**src/rtl/instr_encoder_loader.sv**
```systemverilog
// Packs R-type instruction fields into 32-bit words and streams them into
// instruction memory at consecutive word addresses through a small FIFO.
module instr_encoder_loader #(
    parameter int BITS   = 32,
    parameter int DEPTH  = 4,
    parameter int ADDR_W = 8
) (
    input  logic              CLK,
    input  logic              RST_N,
    input  logic              start,
    input  logic [ADDR_W-1:0] base_addr,
    input  logic [ADDR_W-1:0] count,
    input  logic              in_valid,
    output logic              in_ready,
    input  logic [6:0]        opcode,
    input  logic [4:0]        rd,
    input  logic [2:0]        funct3,
    input  logic [4:0]        rs1,
    input  logic [4:0]        rs2,
    input  logic [6:0]        funct7,
    output logic              mem_we,
    output logic [ADDR_W-1:0] mem_addr,
    output logic [BITS-1:0]   mem_wdata,
    input  logic              mem_ready,
    output logic              busy,
    output logic              done
);

    localparam int PTR_W = $clog2(DEPTH);
    localparam logic [PTR_W-1:0]  PTR_ONE  = PTR_W'(1);
    localparam logic [PTR_W:0]    OCC_ONE  = (PTR_W + 1)'(1);
    localparam logic [PTR_W:0]    OCC_FULL = (PTR_W + 1)'(DEPTH);
    localparam logic [ADDR_W-1:0] CNT_ONE  = ADDR_W'(1);
    localparam logic [ADDR_W-1:0] WORD_INC = ADDR_W'(4);

    typedef enum logic [1:0] {S_IDLE, S_LOAD, S_DONE} state_t;

    state_t            r_state;
    logic [ADDR_W-1:0] r_addr;
    logic [ADDR_W-1:0] r_count;
    logic [ADDR_W-1:0] r_accepted;
    logic [ADDR_W-1:0] r_written;
    logic [BITS-1:0]   r_mem [DEPTH];
    logic [PTR_W-1:0]  r_wr_ptr;
    logic [PTR_W-1:0]  r_rd_ptr;
    logic [PTR_W:0]    r_occ;

    logic [BITS-1:0]   w_word;
    logic              w_full;
    logic              w_empty;
    logic              w_in_ready;
    logic              w_mem_we;
    logic              w_push;
    logic              w_pop;
    logic              w_last;

    assign w_word     = {funct7, rs2, rs1, funct3, rd, opcode};
    assign w_full     = (r_occ == OCC_FULL);
    assign w_empty    = (r_occ == '0);
    // Handshake terms depend only on registered state, never on in_valid/mem_ready.
    assign w_in_ready = (r_state == S_LOAD) && !w_full && (r_accepted < r_count);
    assign w_mem_we   = (r_state == S_LOAD) && !w_empty;
    assign w_push     = in_valid && w_in_ready;
    assign w_pop      = w_mem_we && mem_ready;
    assign w_last     = w_pop && (r_written == r_count - CNT_ONE);

    assign in_ready   = w_in_ready;
    assign mem_we     = w_mem_we;
    assign mem_addr   = r_addr;
    assign mem_wdata  = w_mem_we ? r_mem[r_rd_ptr] : '0;
    assign busy       = (r_state == S_LOAD);
    assign done       = (r_state == S_DONE);

    // Storage carries no reset: the occupancy counter alone defines validity.
    always_ff @(posedge CLK) begin
        if (w_push) begin
            r_mem[r_wr_ptr] <= w_word;
        end
    end

    always_ff @(posedge CLK or negedge RST_N) begin
        if (!RST_N) begin
            r_state    <= S_IDLE;
            r_addr     <= '0;
            r_count    <= '0;
            r_accepted <= '0;
            r_written  <= '0;
            r_wr_ptr   <= '0;
            r_rd_ptr   <= '0;
            r_occ      <= '0;
        end else begin
            if (w_push) begin
                r_wr_ptr   <= r_wr_ptr + PTR_ONE;
                r_accepted <= r_accepted + CNT_ONE;
            end
            if (w_pop) begin
                r_rd_ptr  <= r_rd_ptr + PTR_ONE;
                r_addr    <= r_addr + WORD_INC;
                r_written <= r_written + CNT_ONE;
            end
            case ({w_push, w_pop})
                2'b10:   r_occ <= r_occ + OCC_ONE;
                2'b01:   r_occ <= r_occ - OCC_ONE;
                default: r_occ <= r_occ;
            endcase

            case (r_state)
                S_IDLE: begin
                    if (start) begin
                        r_addr     <= {base_addr[ADDR_W-1:2], 2'b00};
                        r_count    <= count;
                        r_accepted <= '0;
                        r_written  <= '0;
                        r_state    <= (count != '0) ? S_LOAD : S_DONE;
                    end
                end
                S_LOAD: begin
                    if (w_last) begin
                        r_state <= S_DONE;
                    end
                end
                S_DONE:  r_state <= S_IDLE;
                default: r_state <= S_IDLE;
            endcase
        end
    end

endmodule

```
**config.mk**
```make
export PLATFORM = asap7
export DESIGN_NAME = instr_encoder_loader
export DESIGN_NICKNAME = d
export VERILOG_FILES = /design/src/rtl/instr_encoder_loader.sv
export SDC_FILE = /design/constraint.sdc
export NUM_CORES = 1
export LEC_CHECK = 0
export BUFFER_PORTS_ARGS = -buffer_cell BUFx2_ASAP7_75t_R
export CAP_MARGIN = 10
export CELL_PAD_IN_SITES_DETAIL_PLACEMENT = 1
export CELL_PAD_IN_SITES_GLOBAL_PLACEMENT = 1
export CORE_ASPECT_RATIO = 0.5
export CORE_MARGIN = 1
export CORE_UTILIZATION = 40
export CORNER = BC
export DETAILED_ROUTE_END_ITERATION = 8
export PLACE_DENSITY = 0.7
export SLEW_MARGIN = 0
export SYNTH_ARGS = -nofsm -noshare
export SYNTH_HDL_FRONTEND = slang
export SYNTH_SLANG_ARGS = --single-unit
```
**constraint.sdc**
```tcl
# times in ps, capacitances in fF
create_clock -name CLK -period 530 [get_ports CLK]
set_input_delay 53 -clock CLK [delete_from_list [all_inputs] [get_ports CLK]]
set_output_delay 53 -clock CLK [all_outputs]
set_load 0.5 [all_outputs]
```
==> results of run 1 <==
-- synth_stat cells, types with 4 or more instances --
cell and count:
OAI21x1 42, OR3x1 11, INVx1 96, OA211x2 72
NOR3x1 4, OR4x1 10, AND2x2 15, XNOR2x2 18
NOR2x1 106, XOR2x2 5, AND4x1 7, BUFx6f 9
BUFx3 5, AND3x1 18, DFFHQNx1 128, OA21x2 41
AO21x1 116, NAND2x1 102, OR2x2 6, DFFASRHQNx1 39
BUFx2 47
-- routing by layer --
metal / up-vias / GRT usage (%)
M7: - / 0
M4: 93 / 2.16
M3: 278 / 15.8
M5: 0 / 2.90
M6: 0 / 0
M1: 3151 / -
M2: 4278 / 17.0
-- metrics by stage --
stage / hold slack (ps) / cell area, µm² / utilization, %
2_1_floorplan: 34.3 / 121 / -
3_5_place_dp: 35.4 / 126 / 43.5
4_1_cts: 2.11 / 133 / 45.9
6_report: 4.29 / 133 / 45.9
5_1_grt: 2.31 / 133 / 45.9
3_3_place_gp: 35.0 / 126 / 43.5
-- worst max-delay path: stages, from the launching register on --
cell         delay, ps
DFFASRHQNx1         50
INVx1               14
NAND2x1             20
NOR2x1              85
OA21x2              39
BUFx2               14
-- flip-flops by register name (all words and copies together) (netlist names) --
signal and flops:
mem_addr 6, r_accepted 8, r_count 8, r_mem 128, r_occ 3, r_rd_ptr 2, r_state 2, r_wr_ptr 2
r_written 8
-- worst paths after layout --
| check | endpoint | slack, ps | cells past startpoint |
|---|---|---|---|
| setup / recovery | mem_wdata[11] | 175 | 5 |
| hold / removal | r_count[3] | 4 | 2 |
| setup reg to reg | r_mem[1][4] | 198 | 7 |
| hold reg to reg | r_mem[0][2] | 35 | 1 |
| max in group asynchronous | r_written[5] | 484 | 1 |
| min in group asynchronous | r_accepted[2] | 17 | 1 |
-- kinds of logic after synthesis --
group / count (synthesis) / synth area share [%]
and+or+nand+nor: 281 / 21.1
other: 2 / 0.0734
DFF: 167 / 43.7
buffers and inverters: 157 / 7.86
xor gates and xnor gates: 25 / 3.39
AOI/OAI and AO/OA: 277 / 23.9
-- cells in the final DEF, fill, tap and decap left out, types with 10 or more instances in the layout --
cell / netlist / routed
OAI21x1: 42 / 42
OR3x1: 11 / 11
AND3x1: 18 / 18
INVx1: 96 / 96
BUFx2: 47 / 96
OA211x2: 72 / 72
DFFHQNx1: 128 / 128
XNOR2x2: 18 / 18
NOR2x1: 106 / 106
TIEHIx1: 1 / 39
OR4x1: 10 / 10
NAND2x1: 102 / 102
AND2x2: 15 / 15
AO21x1: 116 / 116
DFFASRHQNx1: 39 / 39
BUFx16f: 0 / 16
OA21x2: 41 / 41
-- power by group through the flow --
stage	registers, mW	logic (mW)	clock network, mW
final	1.15	1.57	0.560
after global routing	1.17	1.67	0.583
after CTS	1.16	1.59	0.567
after detailed placement	1.17	1.59	0
after global placement	1.16	1.57	0
after floorplan	1.14	1.33	0
-- cell type report --
class / instances / area, µm² / area share [%]
inverters: 96 / 4.20 / 3.16
well taps: 88 / 2.57 / 1.93
multi-input cells: 583 / 57.7 / 43.4
flip-flops and latches: 167 / 52.1 / 39.2
tie cells: 41 / 1.79 / 1.35
repair buffers: 99 / 7.44 / 5.59
clock buffers: 28 / 6.74 / 5.07
clock inverters: 4 / 0.365 / 0.274
==> flow_metrics.tcl, run 1 <==
set metrics [dict create \
    status "finished clean" \
    synthesis.area_um2 119 \
    port_buffers 92 \
    route.detailed.drc 0 \
    num_rows 44 \
    ys.flop_type "DFFHQNx1" \
    cts_tree "built" \
    dr.max_layer_used "M5" \
    end_kind "output pin" \
    cp-start-kind "flop" \
    worst_slew_margin_rel_pct 31.1 \
    worst_slack_ps 175 \
    io_pins 97 \
    tns_ps 0 \
    numCtsBuffers 17 \
    grt_max_degree 73 \
    power.total_mw 3.29 \
    first_global_vias 7790 \
    cp.required_ps 477 \
    cts_hold_buf 0 \
    synth-seq-cells 167 \
    layout_min_cycle_time_ps 355 \
    h-tree-depth 4 \
    vdd_ir_drop_max_mv 6.15 \
    dp_hpwl_um 1470 \
    intPower_mw 2.17 \
    diodes 0 \
    initial_utilization_pct 41.2 \
    route.m3.wl_um 1120 \
    gp_congestion 0.519 \
    dr.pass1.iters 3 \
    wirelength_um 2300 \
    hold_viol 0 \
    synth_cell_types 31 \
    die_area_um2 375 \
    yosys_warnings 1 \
    tightest_slew_ps 220 \
    power.leakage_nw 76.8 \
    finalNonFillerCells 1106 \
    pwr-share-seq_pct 35.1 \
    power_density_mw_per_mm2 24700 \
    period_share_pct 67.1 \
    routed_via_density 7.05 \
    min_path_type "input port to flop" \
    slew_viol_final 0 \
    drive_gt1_share_pct 28.9 \
    maxCapViolCount 0 \
    m2_length_um 960 \
    place_ws_ps 199 \
    grt_usage_pct 7.77 \
    dieHeight_um 14.2 \
    path_clk_slew_ps 11 \
    grt_pass1_wl_um 3720 \
    worstHoldStart "count[3]" \
    pwr-share-comb_pct 47.9 \
    dr_wl_m4_um 126 \
    clockBufferDepth 2 \
    cts-resized-gates 0 \
    dpl.cell_count 1074 \
    die_w_um 26.4 \
    worst-setup-path-type "flop to output pin" \
    clkPwrFrac_pct 17.0 \
    worstSetupStartpoint "r_state[0]" \
    postCtsSetupBuffers 0 \
    rsz0062_at_grt "no" \
    fillers 1849 \
    fmax_ghz 2.81 \
    synth_cells 909 \
    cp_max_fo 34 \
    wl_per_cell_um 2.08 \
    area_growth_syn_to_layout_pct 11.5 \
    ant_nets 0 \
    synthArstFlopShare_pct 23.4 \
    synth_top_area_share_pct 31.3 \
    dr.first_iter.drc_count 175 \
    clock_latency_ps 62 \
    switchingPower_mw 1.11 \
    timing.rr.start "r_count[6]" \
    cts.sinks 167 \
    swShare_pct 33.9 \
    setup_viol 0 \
    syn_area_per_cell_um2 0.131 \
    coreArea_um2 289 \
    critPathArrivalTime_ps 302 \
    vias 7800 \
    yosysSeqAreaShare_pct 43.7 \
    ys_top_cells_by_area "DFFHQNx1 (31%), DFFASRHQNx1 (12%), AO21x1 (8.5%)" \
    synth_area_leader_cell "DFFHQNx1" \
    fin_nets 1058 \
    ctsRootBufferMaster "BUFx8" \
    grt_overflow 0 \
    fin_skew_ps 7.07 \
]
Power figures use the tool's default switching activity.
==> run 2, diff against run 1 <==
--- a/config.mk
+++ b/config.mk
@@ -5,6 +5,7 @@
 export SDC_FILE = /design/constraint.sdc
 export NUM_CORES = 1
 export LEC_CHECK = 0
+export ABC_AREA = 1
 export BUFFER_PORTS_ARGS = -buffer_cell BUFx2_ASAP7_75t_R
 export CAP_MARGIN = 10
 export CELL_PAD_IN_SITES_DETAIL_PLACEMENT = 1
==> constraint.sdc (replaced) <==
# times in ps, capacitances in fF
create_clock -name CLK -period 330 [get_ports CLK]
set_input_delay 33 -clock CLK [delete_from_list [all_inputs] [get_ports CLK]]
set_output_delay 33 -clock CLK [all_outputs]
set_load 0.5 [all_outputs]
==> run 2 against run 1 <==
Effect of this change:
- count of clock-buffer cells in the layout fell by 1
- setup slack got worse by 150 ps
- die area rose by 3.9%
- synthesized cell count rose by 0.77%
- cell area rose by 9.8%
- clock power rose by 79%
- critical path depth rose by 1
- clock skew rose by 0.66 ps
- synthesized area rose by 4.3%
- final cell count rose by 7.7%
- sequential cell count did not move
- combinational power rose by 24%
- critical endpoint is now mem_wdata[9]
==> flow_metrics.tcl, run 2 <==
set metrics [dict create \
    routed_via_density 7.05 \
    tightest_slew_ps 145 \
    ys.flop_type "DFFHQNx1" \
    setup_viol 0 \
    synth_top_area_share_pct 30.0 \
    layout_min_cycle_time_ps 310 \
    synth-seq-cells 167 \
    wl_per_cell_um 2.12 \
    worst_slew_margin_rel_pct 54.8 \
    worst-path-buf-inv 3 \
    cp.required_ps 297 \
    fillers 1927 \
    power_density_mw_per_mm2 31900 \
    critical-path-max-stage-delay_ps 56 \
    slew_viol_final 0 \
    fmax_ghz 3.23 \
    dieHeight_um 14.5 \
    coreArea_um2 302 \
    dpl.cell_count 1095 \
    largest-register "r_mem" \
    synthesis.area_um2 124 \
    cp_max_fo 33 \
    layout_common_cells "BUFx2 (159), AO21x1 (147), DFFHQNx1 (128)" \
    finalNonFillerCells 1191 \
    ant_nets 0 \
    synth_cell_types 31 \
    die_area_um2 390 \
    dr.pass1.iters 4 \
    status "finished clean" \
    postLayoutCellArea_um2 146 \
    min_path_type "input port to flop" \
    area_growth_syn_to_layout_pct 17.4 \
    end_kind "output pin" \
    fin_skew_ps 7.74 \
    numCtsBuffers 17 \
    h-tree-depth 4 \
    tns_ps 0 \
    clockBufferDepth 2 \
    grt_overflow 0 \
    period_share_pct 93.9 \
    path_cells "INVx1, NOR2x2, OAI21x1, BUFx3, AOI21x1, BUFx2" \
    cts_tree "built" \
    clock_latency_ps 62 \
    wirelength_um 2530 \
    gp_congestion 0.516 \
    synth_most_common_cell "AO21x1" \
    vdd_ir_drop_max_mv 7.75 \
    yosysSeqAreaShare_pct 41.9 \
    syn_area_per_cell_um2 0.136 \
    critPathArrivalTime_ps 277 \
    largest_reg_flops 128 \
    synth_common_cells "AO21x1 (147), DFFHQNx1 (128), NOR2x1 (112), AOI21x1 (109), NAND2x1 (109)" \
    maxCapViolCount 0 \
    port_buffers 92 \
    cts-resized-gates 0 \
    hold_viol 0 \
    initial_utilization_pct 41.1 \
    diodes 0 \
    yosys_warnings 1 \
    cp-start-kind "flop" \
    die_w_um 26.9 \
    place_area_um2 133 \
    crit_family "buffers and inverters" \
    ctsRootBufferMaster "BUFx8" \
    path_clk_slew_ps 11 \
    worst-setup-path-type "flop to output pin" \
    grt_max_degree 66 \
    dp_hpwl_um 1720 \
    synthArstFlopShare_pct 23.4 \
    io_pins 97 \
    power.leakage_nw 80.9 \
    grt_usage_pct 8.20 \
    crit_slowest_cell "DFFASRHQNx1" \
    num_rows 45 \
    power.total_mw 4.65 \
    grt_pass1_wl_um 4100 \
    final_common_cell "BUFx2" \
    dr.first_iter.drc_count 83 \
    fin_nets 1141 \
    route.detailed.drc 0 \
    cts.sinks 167 \
    synth_area_leader_cell "DFFHQNx1" \
    drive_gt1_share_pct 23.2 \
    rsz0062_at_grt "no" \
    vias 8400 \
    ys_top_cells_by_area "DFFHQNx1 (30%), DFFASRHQNx1 (12%), AO21x1 (10%)" \
    first_global_vias 8587 \
    synth_cells 916 \
]
==> run 2: cell types whose count changed after synthesis, moves of 9 or more <==
cell,previous run,this run
INVx1,96,46
AND3x1,18,9
AO21x1,116,147
AOI21x1,1,109
OA21x2,41,7
BUFx6f,9,0
OA211x2,72,0
XNOR2x2,18,8
OAI21x1,42,80
XOR2x2,5,18
NAND3x1,0,12
OR4x1,10,1
AND2x2,15,6
OR3x1,11,0
==> run 2: stage by stage <==
stage | hold slack [ps] | util, % | worst slack [ps]
final | 2.31 | 48.3 | 20.3
after global routing | 0.249 | 48.3 | 8.27
after CTS | 0.331 | 48.2 | 25.6
after detailed placement | 34.5 | 44.0 | 42.6
after global placement | 34.1 | 44.0 | 46.3
after floorplan | 16.1 | - | 79.6
==> run 2: timing repair <==
action | CTS | global route
setup buffers | 0 | 0
hold endpoints to repair | 166 | 2
hold buffers | 62 | 2
==> run 2: worst min-delay path, cell delays in order <==
cell and delay [ps]:
BUFx2 10, BUFx2 16, NOR2x1 9, AOI21x1 6
==> run 2: report_power, final <==
part	leakage, nW	switching (mW)	internal [mW]
Sequential	23.2	0.326	1.38
Clock	7.82	0.347	0.654
Combinational	49.9	1.02	0.922
==> run 2: cell type report <==
class | instances | area [µm²] | share of cell area, %
multi-input cells | 637 | 65.4 | 44.8
flip-flops and latches | 167 | 52.1 | 35.7
repair buffers | 177 | 13.9 | 9.48
clock buffers | 27 | 7.45 | 5.10
well taps | 90 | 2.62 | 1.80
inverters | 47 | 2.07 | 1.42
tie cells | 41 | 1.79 | 1.23
clock inverters | 5 | 0.714 | 0.489
==> run 2: kinds of logic after synthesis <==
logic type | synth area share [%]
AO/OA/AOI/OAI | 29.1
AND/OR/NAND/NOR | 20.0
flip-flops | 41.9
buffers and inverters | 5.57
XOR/XNOR | 3.35
other | 0.0703
==> run 2: final timing paths <==
path | startpoint | end | slack, ps | depth (start not counted)
max | r_state[1] | mem_wdata[9] | 20 | 6
min | rd[0] | r_mem[0][7] | 2 | 4
max reg2reg | r_count[7] | r_mem[0][9] | 33 | 9
min reg2reg | r_mem[3][18] | r_mem[3][18] | 34 | 1
max in group asynchronous | RST_N | r_occ[1] | 294 | 2
min in group asynchronous | RST_N | r_accepted[3] | 6 | 2
==> run 2: metal layers <==
layer,global-route usage [%],up-vias,wire [µm]
M1,-,3342,-
M2,17.3,4718,998
M3,17.4,250,1310
M4,2.73,86,136
M5,2.24,2,77
M6,0,2,0
M7,0,-,0
